### src/rtl/lc2k_exec_unit.sv
// rtl/lc2k_exec_unit.sv - LC2K execute stage: operand-B mux, ALU, branch compare
// and halt-gated result/branch/cycle registers.
module lc2k_exec_unit (
  input  logic        clk,
  input  logic        rst_n,
  input  logic [31:0] aluValA,
  input  logic [31:0] regBvalue,
  input  logic [31:0] offsetExtended,
  input  logic        CONTROL_ALUvalB,
  input  logic [1:0]  CONTROL_OPERATION,
  input  logic        CONTROL_HALT,
  output logic [31:0] aluValB,
  output logic [31:0] aluResult,
  output logic        CONTROL_BEQ,
  output logic [31:0] aluResult_q,
  output logic        beq_q,
  output logic [31:0] cycle_count
);

  localparam logic [1:0] OP_ADD = 2'b00;
  localparam logic [1:0] OP_NOR = 2'b01;
  localparam logic [1:0] OP_MEM = 2'b10;
  localparam logic [1:0] OP_BEQ = 2'b11;

  logic [31:0] result_d, result_q;
  logic        beq_d, beq_reg_q;
  logic [31:0] cycle_d, cycle_q;

  assign aluValB = CONTROL_ALUvalB ? offsetExtended : regBvalue;

  always_comb begin
    result_d = 32'd0;
    case (CONTROL_OPERATION)
      OP_ADD:  result_d = aluValA + aluValB;
      OP_NOR:  result_d = ~(aluValA | aluValB);
      OP_MEM:  result_d = aluValA + aluValB;
      OP_BEQ:  result_d = aluValA - aluValB;
      default: result_d = 32'd0;
    endcase
  end

  assign aluResult = result_d;
  // Branch flag is only meaningful for the subtract/compare operation.
  assign beq_d       = (CONTROL_OPERATION == OP_BEQ) && (aluValA == aluValB);
  assign CONTROL_BEQ = beq_d;
  assign cycle_d     = cycle_q + 32'd1;

  always_ff @(posedge clk or negedge rst_n) begin
    if (!rst_n) begin
      result_q  <= 32'd0;
      beq_reg_q <= 1'b0;
      cycle_q   <= 32'd0;
    end else if (!CONTROL_HALT) begin
      result_q  <= result_d;
      beq_reg_q <= beq_d;
      cycle_q   <= cycle_d;
    end
  end

  assign aluResult_q = result_q;
  assign beq_q       = beq_reg_q;
  assign cycle_count = cycle_q;

endmodule

### config.mk
export PLATFORM = ihp-sg13g2
export DESIGN_NAME = lc2k_exec_unit
export DESIGN_NICKNAME = d
export VERILOG_FILES = /design/src/rtl/lc2k_exec_unit.sv
export SDC_FILE = /design/constraint.sdc
export NUM_CORES = 1
export LEC_CHECK = 0
export ABC_CLOCK_PERIOD_IN_PS = 5850
export BUFFER_PORTS_ARGS = -buffer_cell sg13g2_buf_2
export CAP_MARGIN = 15
export CORE_MARGIN = 25
export CORE_UTILIZATION = 35
export DETAILED_ROUTE_END_ITERATION = 10
export SYNTH_ARGS = -nofsm -noshare
export SYNTH_HDL_FRONTEND = slang
export SYNTH_SLANG_ARGS = --single-unit
### constraint.sdc
create_clock -name clk -period 5.85 [get_ports clk]
set_input_delay 0.585 -clock clk [delete_from_list [all_inputs] [get_ports clk]]
set_output_delay 0.585 -clock clk [all_outputs]
set_load 0.02 [all_outputs]
==> impl_metrics.toml, run 1 <==
[setup_path]
worstPathArrival_ns = 4.10
endpoint_kind = "output port"
path_class = "input pin to output port"
startpoint_type = "input pin"
critPathMaxFanout = 8
critPathRequiredTime_ns = 5.27

[floorplanning]
rows = 50
num_io_pins = 232
start_util = 0.360
core_area_mm2 = 0.0365
num_tap_cells = 0
die-area_mm2 = 0.0594
die_h_um = 244
die_x_um = 244

[synth]
synth_area_leaders = "dfrbpq_1, mux2_1, o21ai_1"
synth_nets = 1152
syn_avg_cell_area_um2 = 12.5
ys_seq_area_frac = 0.242
syn_inst = 1050
synth.largest_area_cell = "dfrbpq_1"
synth_common_cells = "o21ai_1, nand2_1, nor2_1"
synth_top_area_frac = 0.242
synth_warnings = 1
syn_area_mm2 = 0.0131
synth_ff_type = "dfrbpq_1"
synthDistinctLibCells = 39
synth_seq_cells = 65
synthMostInstantiatedCell = "o21ai_1"

[clock_tree]
clockBufferDepth = 2
cts_setup_buffers = 0
path_clk_slew_ns = 0.03
clk_latency_ns = 0.30
ctsHtreeMaxLevel = 4
cts_made_buffers = 17
cts_tree = "built"
cts_root_buffer = "buf_8"
hold_buffers = 0
numClockSinks = 65
cts.repair.resized = 0

[cells_and_area]
finalNetCount = 1384
drive_gt1_frac = 0.216
finalNonFillerCells = 1295
area_delta_synth_final_pct = 19.4
antenna_cells = 0
final_cell_area_mm2 = 0.0157

[routing]
wire_per_inst_um = 30.3
viasPerCell = 6.22
firstDrtPassIters = 5
vias = 8054
wl_um = 39200
drc = 0
ant_nets = 0
drt_iter0_markers = 565

[timing]
finalCriticalPeriod_ns = 4.68
tns_ns = 0
fin_crit_sh = 0.800
maxSlewViolCount = 0
setup_viol = 0
final_hold_viol_count = 0
tightest_slew_ns = 0.552
drv_fanout = 1
max_freq_mhz = 214
slew_headroom = 0.780
fin_ws_ns = 1.17
holdWs_ns = 0.277
rsz0062_at_grt = "no"
fin_worst_skew_ns = 0.0113

[global_route]
grt_antenna_before_repair = 0
grt_pass1_vias = 8013
overflow = 0
grt_start_max_net_pins = 17
grt_pass1_wl_um = 57300
grtUsageTotal = 0.0854

[placed_design]
dp_hpwl_um = 32600
io_buffers = 231
placed_cell_area_mm2 = 0.0149
dp_slack_ns = 1.26
dp_cells = 1263
gp_congestion = 0.590

[power_and_ir_drop]
irDropWorstVdd_uv = 1990
total_leakage_power_uw = 1.38
powerDensity_mw_per_mm2 = 123

[status]
violations = "max-fanout violations"
outcome = "complete, but fails checks"

[run]
cap_violations = 0

[min_path]
worstHoldPathType = "flop to flop"
## sequential cells by signal (all words and copies together) (netlist names)
signal and count:
aluResult_q 32, beq_q 1, cycle_count 32
## layout by cell type, fill, tap and decap left out, drive strengths merged
| cell | n |
|---|---|
| nand2 | 106 |
| or3 | 2 |
| or4 | 2 |
| nor2b | 26 |
| xor2 | 18 |
| and2 | 29 |
| nand3b | 3 |
| o21ai | 106 |
| xnor2 | 62 |
| nor2 | 90 |
| inv | 76 |
| and3 | 8 |
| nand3 | 45 |
| nand4 | 13 |
| nor4 | 16 |
| a22oi | 30 |
| mux2 | 54 |
| or2 | 12 |
| dfrbpq | 65 |
| nand2b | 18 |
| and4 | 8 |
| a221oi | 25 |
| a21oi | 97 |
| nor3 | 43 |
| a21o | 23 |
| buf | 318 |
## report_power, final
part	internal (uW)	switching, uW
registers	694	30.2
logic	233	365
clock network	417	191
## worst paths after layout
path / from / endpoint / slack [ns] / cells past startpoint
setup / recovery: CONTROL_ALUvalB / aluResult[30] / 1.17 / 23
hold / removal: cycle_count[31]$_DFFE_PN0N_ / cycle_count[31]$_DFFE_PN0N_ / 0.28 / 1
setup reg to reg: cycle_count[0]$_DFFE_PN0N_ / cycle_count[31]$_DFFE_PN0N_ / 3.30 / 13
hold reg to reg: cycle_count[31]$_DFFE_PN0N_ / cycle_count[31]$_DFFE_PN0N_ / 0.28 / 1
max in group asynchronous: rst_n / cycle_count[4]$_DFFE_PN0N_ / 4.14 / 6
min in group asynchronous: rst_n / aluResult_q[1]$_DFFE_PN0N_ / 0.54 / 1
## kinds of logic (layout without fill, tap and decap cells)
logic type             count (synthesis)  after routing  share of synthesized area
AO/OA/AOI/OAI                        281            281                      0.220
XOR/XNOR                              80             80                     0.0884
buffers and inverters                149            394                     0.0960
flip-flops                            65             65                      0.242
multiplexers                          54             54                     0.0746
AND/OR/NAND/NOR                      421            421                      0.279
## routing by layer
| metal | GRT usage | up-vias | wire (um) |
|---|---|---|---|
| Metal1 | - | 4172 | - |
| Metal3 | 0.151 | 218 | 19400 |
| Metal5 | 0 | - | 22 |
| Metal4 | 0.000590 | 4 | 1140 |
| Metal2 | 0.194 | 3660 | 18600 |
## critical path, cell delays in order
cell,delay (ns)
buf_2,0.07
buf_1,0.14
buf_1,0.21
buf_1,0.24
buf_1,0.20
buf_1,0.17
buf_1,0.19
nor2b_1,0.08
a21oi_2,0.16
inv_4,0.06
xnor2_1,0.12
nand4_1,0.22
nor3_2,0.16
a22oi_1,0.10
a221oi_1,0.14
a221oi_1,0.15
a221oi_1,0.32
nor2_2,0.17
o21ai_1,0.12
nand2_1,0.07
a221oi_1,0.20
nor2_1,0.08
buf_2,0.11
## stage by stage
stage,utilization,total power [uW]
floorplan,-,1120
global placement,0.407,1320
detailed placement,0.407,1330
CTS,0.430,1950
global route,0.430,2030
finish,0.430,1930
## final cells by class
cell class,count,area [um2]
multi-input combinational,836,8690
clock buffer,17,749
timing repair buffer,301,2600
fill,2345,20800
clock inverter,15,81.6
inverter,61,370
sequential,65,3180
No activity file was read; power rests on OpenSTA's default activity.
==> inputs of run 2 (changes only) <==
ABC_AREA = 1   (was unset)
ABC_CLOCK_PERIOD_IN_PS = 4000   (was 5850)
clock period = 4 ns   (was 5.85 ns; I/O delays follow)
==> run 2 against run 1 <==
The run still ends with max-fanout violations unresolved. Critical path depth grew 13. Global-route usage fell by 0.27 points. First-iteration DRC count is 51% lower. Count of clock-buffer cells in the layout is the same. Sequential share of layout area increased by 2.8 points. Total power is 39% higher. Die area fell by 14%. Routed wire length down 18%. Clock power rose by 46%. Non-clock buffer count is 30 lower. Area after synthesis down 18%. Clock skew is 0.0020 ns higher. Critical endpoint is now aluResult[31]. Largest cell class unchanged.
==> impl_metrics.toml, run 2 <==
[setup_path]
critPathMaxFanout = 8
worstPathArrival_ns = 3.15
startpoint_type = "input pin"
endpoint_kind = "output port"
slowest_stage = "buf_2"
critPathMostFrequentCell = "nand2_1"
max_stage_delay_ns = 0.19
critPathRequiredTime_ns = 3.60
path_class = "input pin to output port"

[synth]
synth_area_leaders = "dfrbpq_1, nand2_1, nor2_1"
synthDistinctLibCells = 32
synth_warnings = 1
syn_inst = 931
synth_seq_cells = 65
synth_nets = 1033
synth_top_area_frac = 0.295
synthMostInstantiatedCell = "nand2_1"
synth_ff_type = "dfrbpq_1"
synth.largest_area_cell = "dfrbpq_1"
syn_avg_cell_area_um2 = 11.6
syn_area_mm2 = 0.0108
ys_seq_area_frac = 0.295
synth_common_cells = "nand2_1, inv_1, nor2_1"

[global_route]
overflow = 0
grtUsageTotal = 0.0827
grt_pass1_vias = 6714
grt_antenna_before_repair = 0
grt_start_max_net_pins = 17
grt_pass1_wl_um = 47200

[timing]
tightest_slew_ns = 0.335
fin_crit_sh = 0.889
fin_worst_skew_ns = 0.0133
setup_viol = 0
slew_headroom = 0.866
finalCriticalPeriod_ns = 3.55
tns_ns = 0
max_freq_mhz = 281
maxSlewViolCount = 0
drv_fanout = 1
rsz0062_at_grt = "no"
final_hold_viol_count = 0

[power_and_ir_drop]
power_frac_seq = 0.395
powerDensity_mw_per_mm2 = 194
power_uw = 2680
total_leakage_power_uw = 1.11
power_switching_uw = 774
internal-power_uw = 1900
combinationalPowerShare = 0.273
p_clk_frac = 0.333
switching_share = 0.289
irDropWorstVdd_uv = 9450

[routing]
drt-metal2-wl_um = 17000
wire_per_inst_um = 26.5
ant_nets = 0
vias = 6625
route.metal3.wl_um = 14400
viasPerCell = 5.46
drc = 0
wl_um = 32100
topRoutingLayerUsed = "Metal4"
drt_iter0_markers = 279
metal4WireLength_um = 724
firstDrtPassIters = 4

[floorplanning]
die_h_um = 226
rows = 46
core_area_mm2 = 0.0305
die_x_um = 226
start_util = 0.355
num_io_pins = 232
die-area_mm2 = 0.0509
num_tap_cells = 0

[cells_and_area]
antenna_cells = 0
final_common_cell = "buf_2"
area_delta_synth_final_pct = 27.8
mostFrequentLayoutCells = "buf_2, inv_1, nand2_1"
drive_gt1_frac = 0.277
finalNetCount = 1302

[clock_tree]
ctsHtreeMaxLevel = 4
cts_made_buffers = 17
path_clk_slew_ns = 0.03
hold_buffers = 0
cts_tree = "built"
clockBufferDepth = 2
cts_root_buffer = "buf_8"
cts_setup_buffers = 0
clk_latency_ns = 0.30
numClockSinks = 65

[placed_design]
dp_hpwl_um = 27500
gp_congestion = 0.563
io_buffers = 231

[min_path]
worstHoldPathType = "flop to flop"

[run]
cap_violations = 0

[status]
outcome = "complete, but fails checks"
violations = "max-fanout violations"
-- run 2: area by class of cell --
class	count	area [um2]
Clock buffer	17	749
Clock inverter	15	81.6
Fill cell	1948	16700
Inverter	151	862
Multi-Input combinational cell	694	6540
Sequential cell	65	3180
Timing Repair Buffer	271	2390
-- run 2: layer usage --
metal	vias to the layer above	GRT usage
Metal3	118	0.134
Metal1	3551	-
Metal2	2956	0.203
Metal4	0	0.000856
Metal5	-	0
-- run 2: cell families after synthesis --
group / count (synthesis) / synth area share
AOI/OAI and AO/OA: 152 / 0.134
xor gates and xnor gates: 37 / 0.0497
buffers and inverters: 172 / 0.0998
DFF: 65 / 0.295
muxes: 36 / 0.0605
and+or+nand+nor: 469 / 0.362
-- run 2: path summary, 6_finish.rpt --
check,start,to,slack [ns],cells past startpoint
setup / recovery,CONTROL_ALUvalB,aluResult[31],0.45,36
hold / removal,cycle_count[31]$_DFFE_PN0N_,cycle_count[31]$_DFFE_PN0N_,0.28,1
setup reg to reg,cycle_count[0]$_DFFE_PN0N_,cycle_count[31]$_DFFE_PN0N_,1.00,31
hold reg to reg,cycle_count[31]$_DFFE_PN0N_,cycle_count[31]$_DFFE_PN0N_,0.28,1
max in group asynchronous,rst_n,aluResult_q[21]$_DFFE_PN0N_,2.69,5
min in group asynchronous,rst_n,cycle_count[16]$_DFFE_PN0N_,0.29,1
-- run 2: what timing repair did --
| item | 4_1_cts | 5_1_grt |
|---|---|---|
| resized for setup | 0 | 2 |
| hold endpoints to repair | 0 | 0 |
| setup endpoints to repair | 0 | 1 |
-- run 2: power by group through the flow --
stage / clock, uW / combinational (uW) / sequential, uW
global placement: 0 / 729 / 1060
floorplan: 0 / 386 / 1120
global route: 936 / 803 / 1060
finish: 890 / 730 / 1060
CTS: 905 / 740 / 1060
detailed placement: 0 / 738 / 1060
-- run 2: stage by stage --
stage	std cells	util	area, um2	setup slack (ns)	hold WS (ns)
floorplan	931	-	10800	1.01	0.316
global placement	1181	0.426	13000	0.386	0.268
global route	1213	0.453	13800	0.0586	0.265
finish	1213	0.453	13800	0.445	0.277
CTS	1213	0.453	13800	0.301	0.257
detailed placement	1181	0.426	13000	0.312	0.270
-- run 2: worst max-delay path, delay by kind of cell --
family                 cells  cell delay (ns)
AOI/OAI and AO/OA          1             0.04
buffers and inverters      5             0.60
and+or+nand+nor           30             2.10
==> inputs of run 3 (changes only) <==
PLACE_DENSITY = 0.7   (was unset)
==> run 3 against run 2 <==
The flow still finishes with violations (max-fanout violations). Global-route usage about the same. Sequential cell count unchanged. Final cell count barely moved. Design area barely moved. Count of clock-buffer cells in the layout did not move. Via count up 0.11%. First-iteration DRC count down 1.1%. Clock power down 2%. Non-clock buffer count shrank 1.
==> impl_metrics.toml, run 3 (same netlist as run 2, synthesis figures left out) <==
[placed_design]
gp_congestion = 0.574
dp_hpwl_um = 27600
io_buffers = 231
placed_cell_area_mm2 = 0.0130

[routing]
drc = 0
ant_nets = 0
route.metal3.wl_um = 14200
viasPerCell = 5.47
metal4WireLength_um = 573
vias = 6632
drt-metal2-wl_um = 17200
wire_per_inst_um = 26.4
firstDrtPassIters = 4
wl_um = 32000
drt_iter0_markers = 276

[timing]
drv_fanout = 1
maxSlewViolCount = 0
rsz0062_at_grt = "no"
fin_worst_skew_ns = 0.0163
tns_ns = 0
slew_headroom = 0.857
max_freq_mhz = 275
setup_viol = 0
finalCriticalPeriod_ns = 3.64
fin_crit_sh = 0.909
final_hold_viol_count = 0
tightest_slew_ns = 0.360
holdWs_ns = 0.282

[cells_and_area]
finalNetCount = 1301
drive_gt1_frac = 0.275
mostFrequentLayoutCells = "buf_2, inv_1, nand2_1"
antenna_cells = 0
multi_input_area_mm2 = 0.00654
fin_util = 0.453
final_common_cell = "buf_2"
area_delta_synth_final_pct = 27.7
final_cell_area_mm2 = 0.0138
fillers = 1965
regArea_mm2 = 0.00318

[clock_tree]
cts_root_buffer = "buf_8"
cts.repair.resized = 0
clk_latency_ns = 0.30
path_clk_slew_ns = 0.03
cts_made_buffers = 17
cts_setup_buffers = 0
ctsHtreeMaxLevel = 4
cts_tree = "built"
hold_buffers = 0
numClockSinks = 65
clockBufferDepth = 2

[floorplanning]
core_area_mm2 = 0.0305
die-area_mm2 = 0.0509
num_tap_cells = 0
die_h_um = 226
start_util = 0.355
rows = 46
die_x_um = 226
num_io_pins = 232

[global_route]
grt_start_max_net_pins = 17
grt_pass1_vias = 6661
grtUsageTotal = 0.0828
grt_pass1_wl_um = 47500
overflow = 0
grt_antenna_before_repair = 0

[setup_path]
worstPathArrival_ns = 3.24
critPathRequiredTime_ns = 3.60
max_stage_delay_ns = 0.22
path_class = "input pin to output port"
slowest_stage = "buf_1"
critPathMaxFanout = 8
endpoint_kind = "output port"
startpoint_type = "input pin"
critPathMostFrequentCell = "nand2_2"

[power_and_ir_drop]
powerDensity_mw_per_mm2 = 193
switching_share = 0.285
power_frac_seq = 0.398
irDropWorstVdd_uv = 17300
p_clk_frac = 0.329
combinationalPowerShare = 0.273
total_leakage_power_uw = 1.11
power_switching_uw = 757
internal-power_uw = 1900

[min_path]
worstHoldPathType = "flop to flop"

[run]
cap_violations = 0

[status]
outcome = "complete, but fails checks"
violations = "max-fanout violations"
## run 3: cell types whose count changed in the layout (fill, tap and decap cells not counted), sizes merged
cell,before,now
buf,288,287
## run 3: critical path: cells and delay by family
family          cells  cell delay [ns]
compound gates      1             0.04
xor+xnor            1             0.10
simple gates       29             1.97
buf+inv             6             0.72
## run 3: per-layer routing
metal,global-route usage,share of wire
Metal4,0,0.018
Metal3,0.132,0.44
Metal5,0,0
Metal2,0.207,0.54
## run 3: per-stage QoR
step                      setup WS, ns  instances  power [uW]
after floorplan                   1.01        931        1500
after global placement           0.475       1180        1780
after detailed placement         0.389       1180        1800
after CTS                        0.373       1212        2680
after global routing            0.0125       1212        2780
final                            0.363       1212        2660
## run 3: power groups by stage
| stage | logic [uW] | clock network (uW) | registers, uW |
|---|---|---|---|
| final | 726 | 876 | 1060 |
| after global routing | 799 | 920 | 1070 |
| after global placement | 723 | 0 | 1060 |
| after CTS | 735 | 889 | 1060 |
| after detailed placement | 733 | 0 | 1060 |
| after floorplan | 386 | 0 | 1120 |
## run 3: cell type report
| type | instances | share of cell area |
|---|---|---|
| repair buffers | 270 | 0.172 |
| clock inverters | 15 | 0.00592 |
| multi-input cells | 694 | 0.474 |
| clock buffers | 17 | 0.0543 |
| inverters | 151 | 0.0625 |
| flip-flops and latches | 65 | 0.231 |
## run 3: final timing paths
check / from / to / slack [ns] / cells after the start
setup / recovery: CONTROL_ALUvalB / aluResult[29] / 0.36 / 37
hold / removal: cycle_count[16]$_DFFE_PN0N_ / cycle_count[16]$_DFFE_PN0N_ / 0.28 / 1
setup reg to reg: cycle_count[0]$_DFFE_PN0N_ / cycle_count[31]$_DFFE_PN0N_ / 0.97 / 31
hold reg to reg: cycle_count[16]$_DFFE_PN0N_ / cycle_count[16]$_DFFE_PN0N_ / 0.28 / 1
max in group asynchronous: rst_n / aluResult_q[15]$_DFFE_PN0N_ / 2.86 / 4
min in group asynchronous: rst_n / cycle_count[6]$_DFFE_PN0N_ / 0.34 / 1
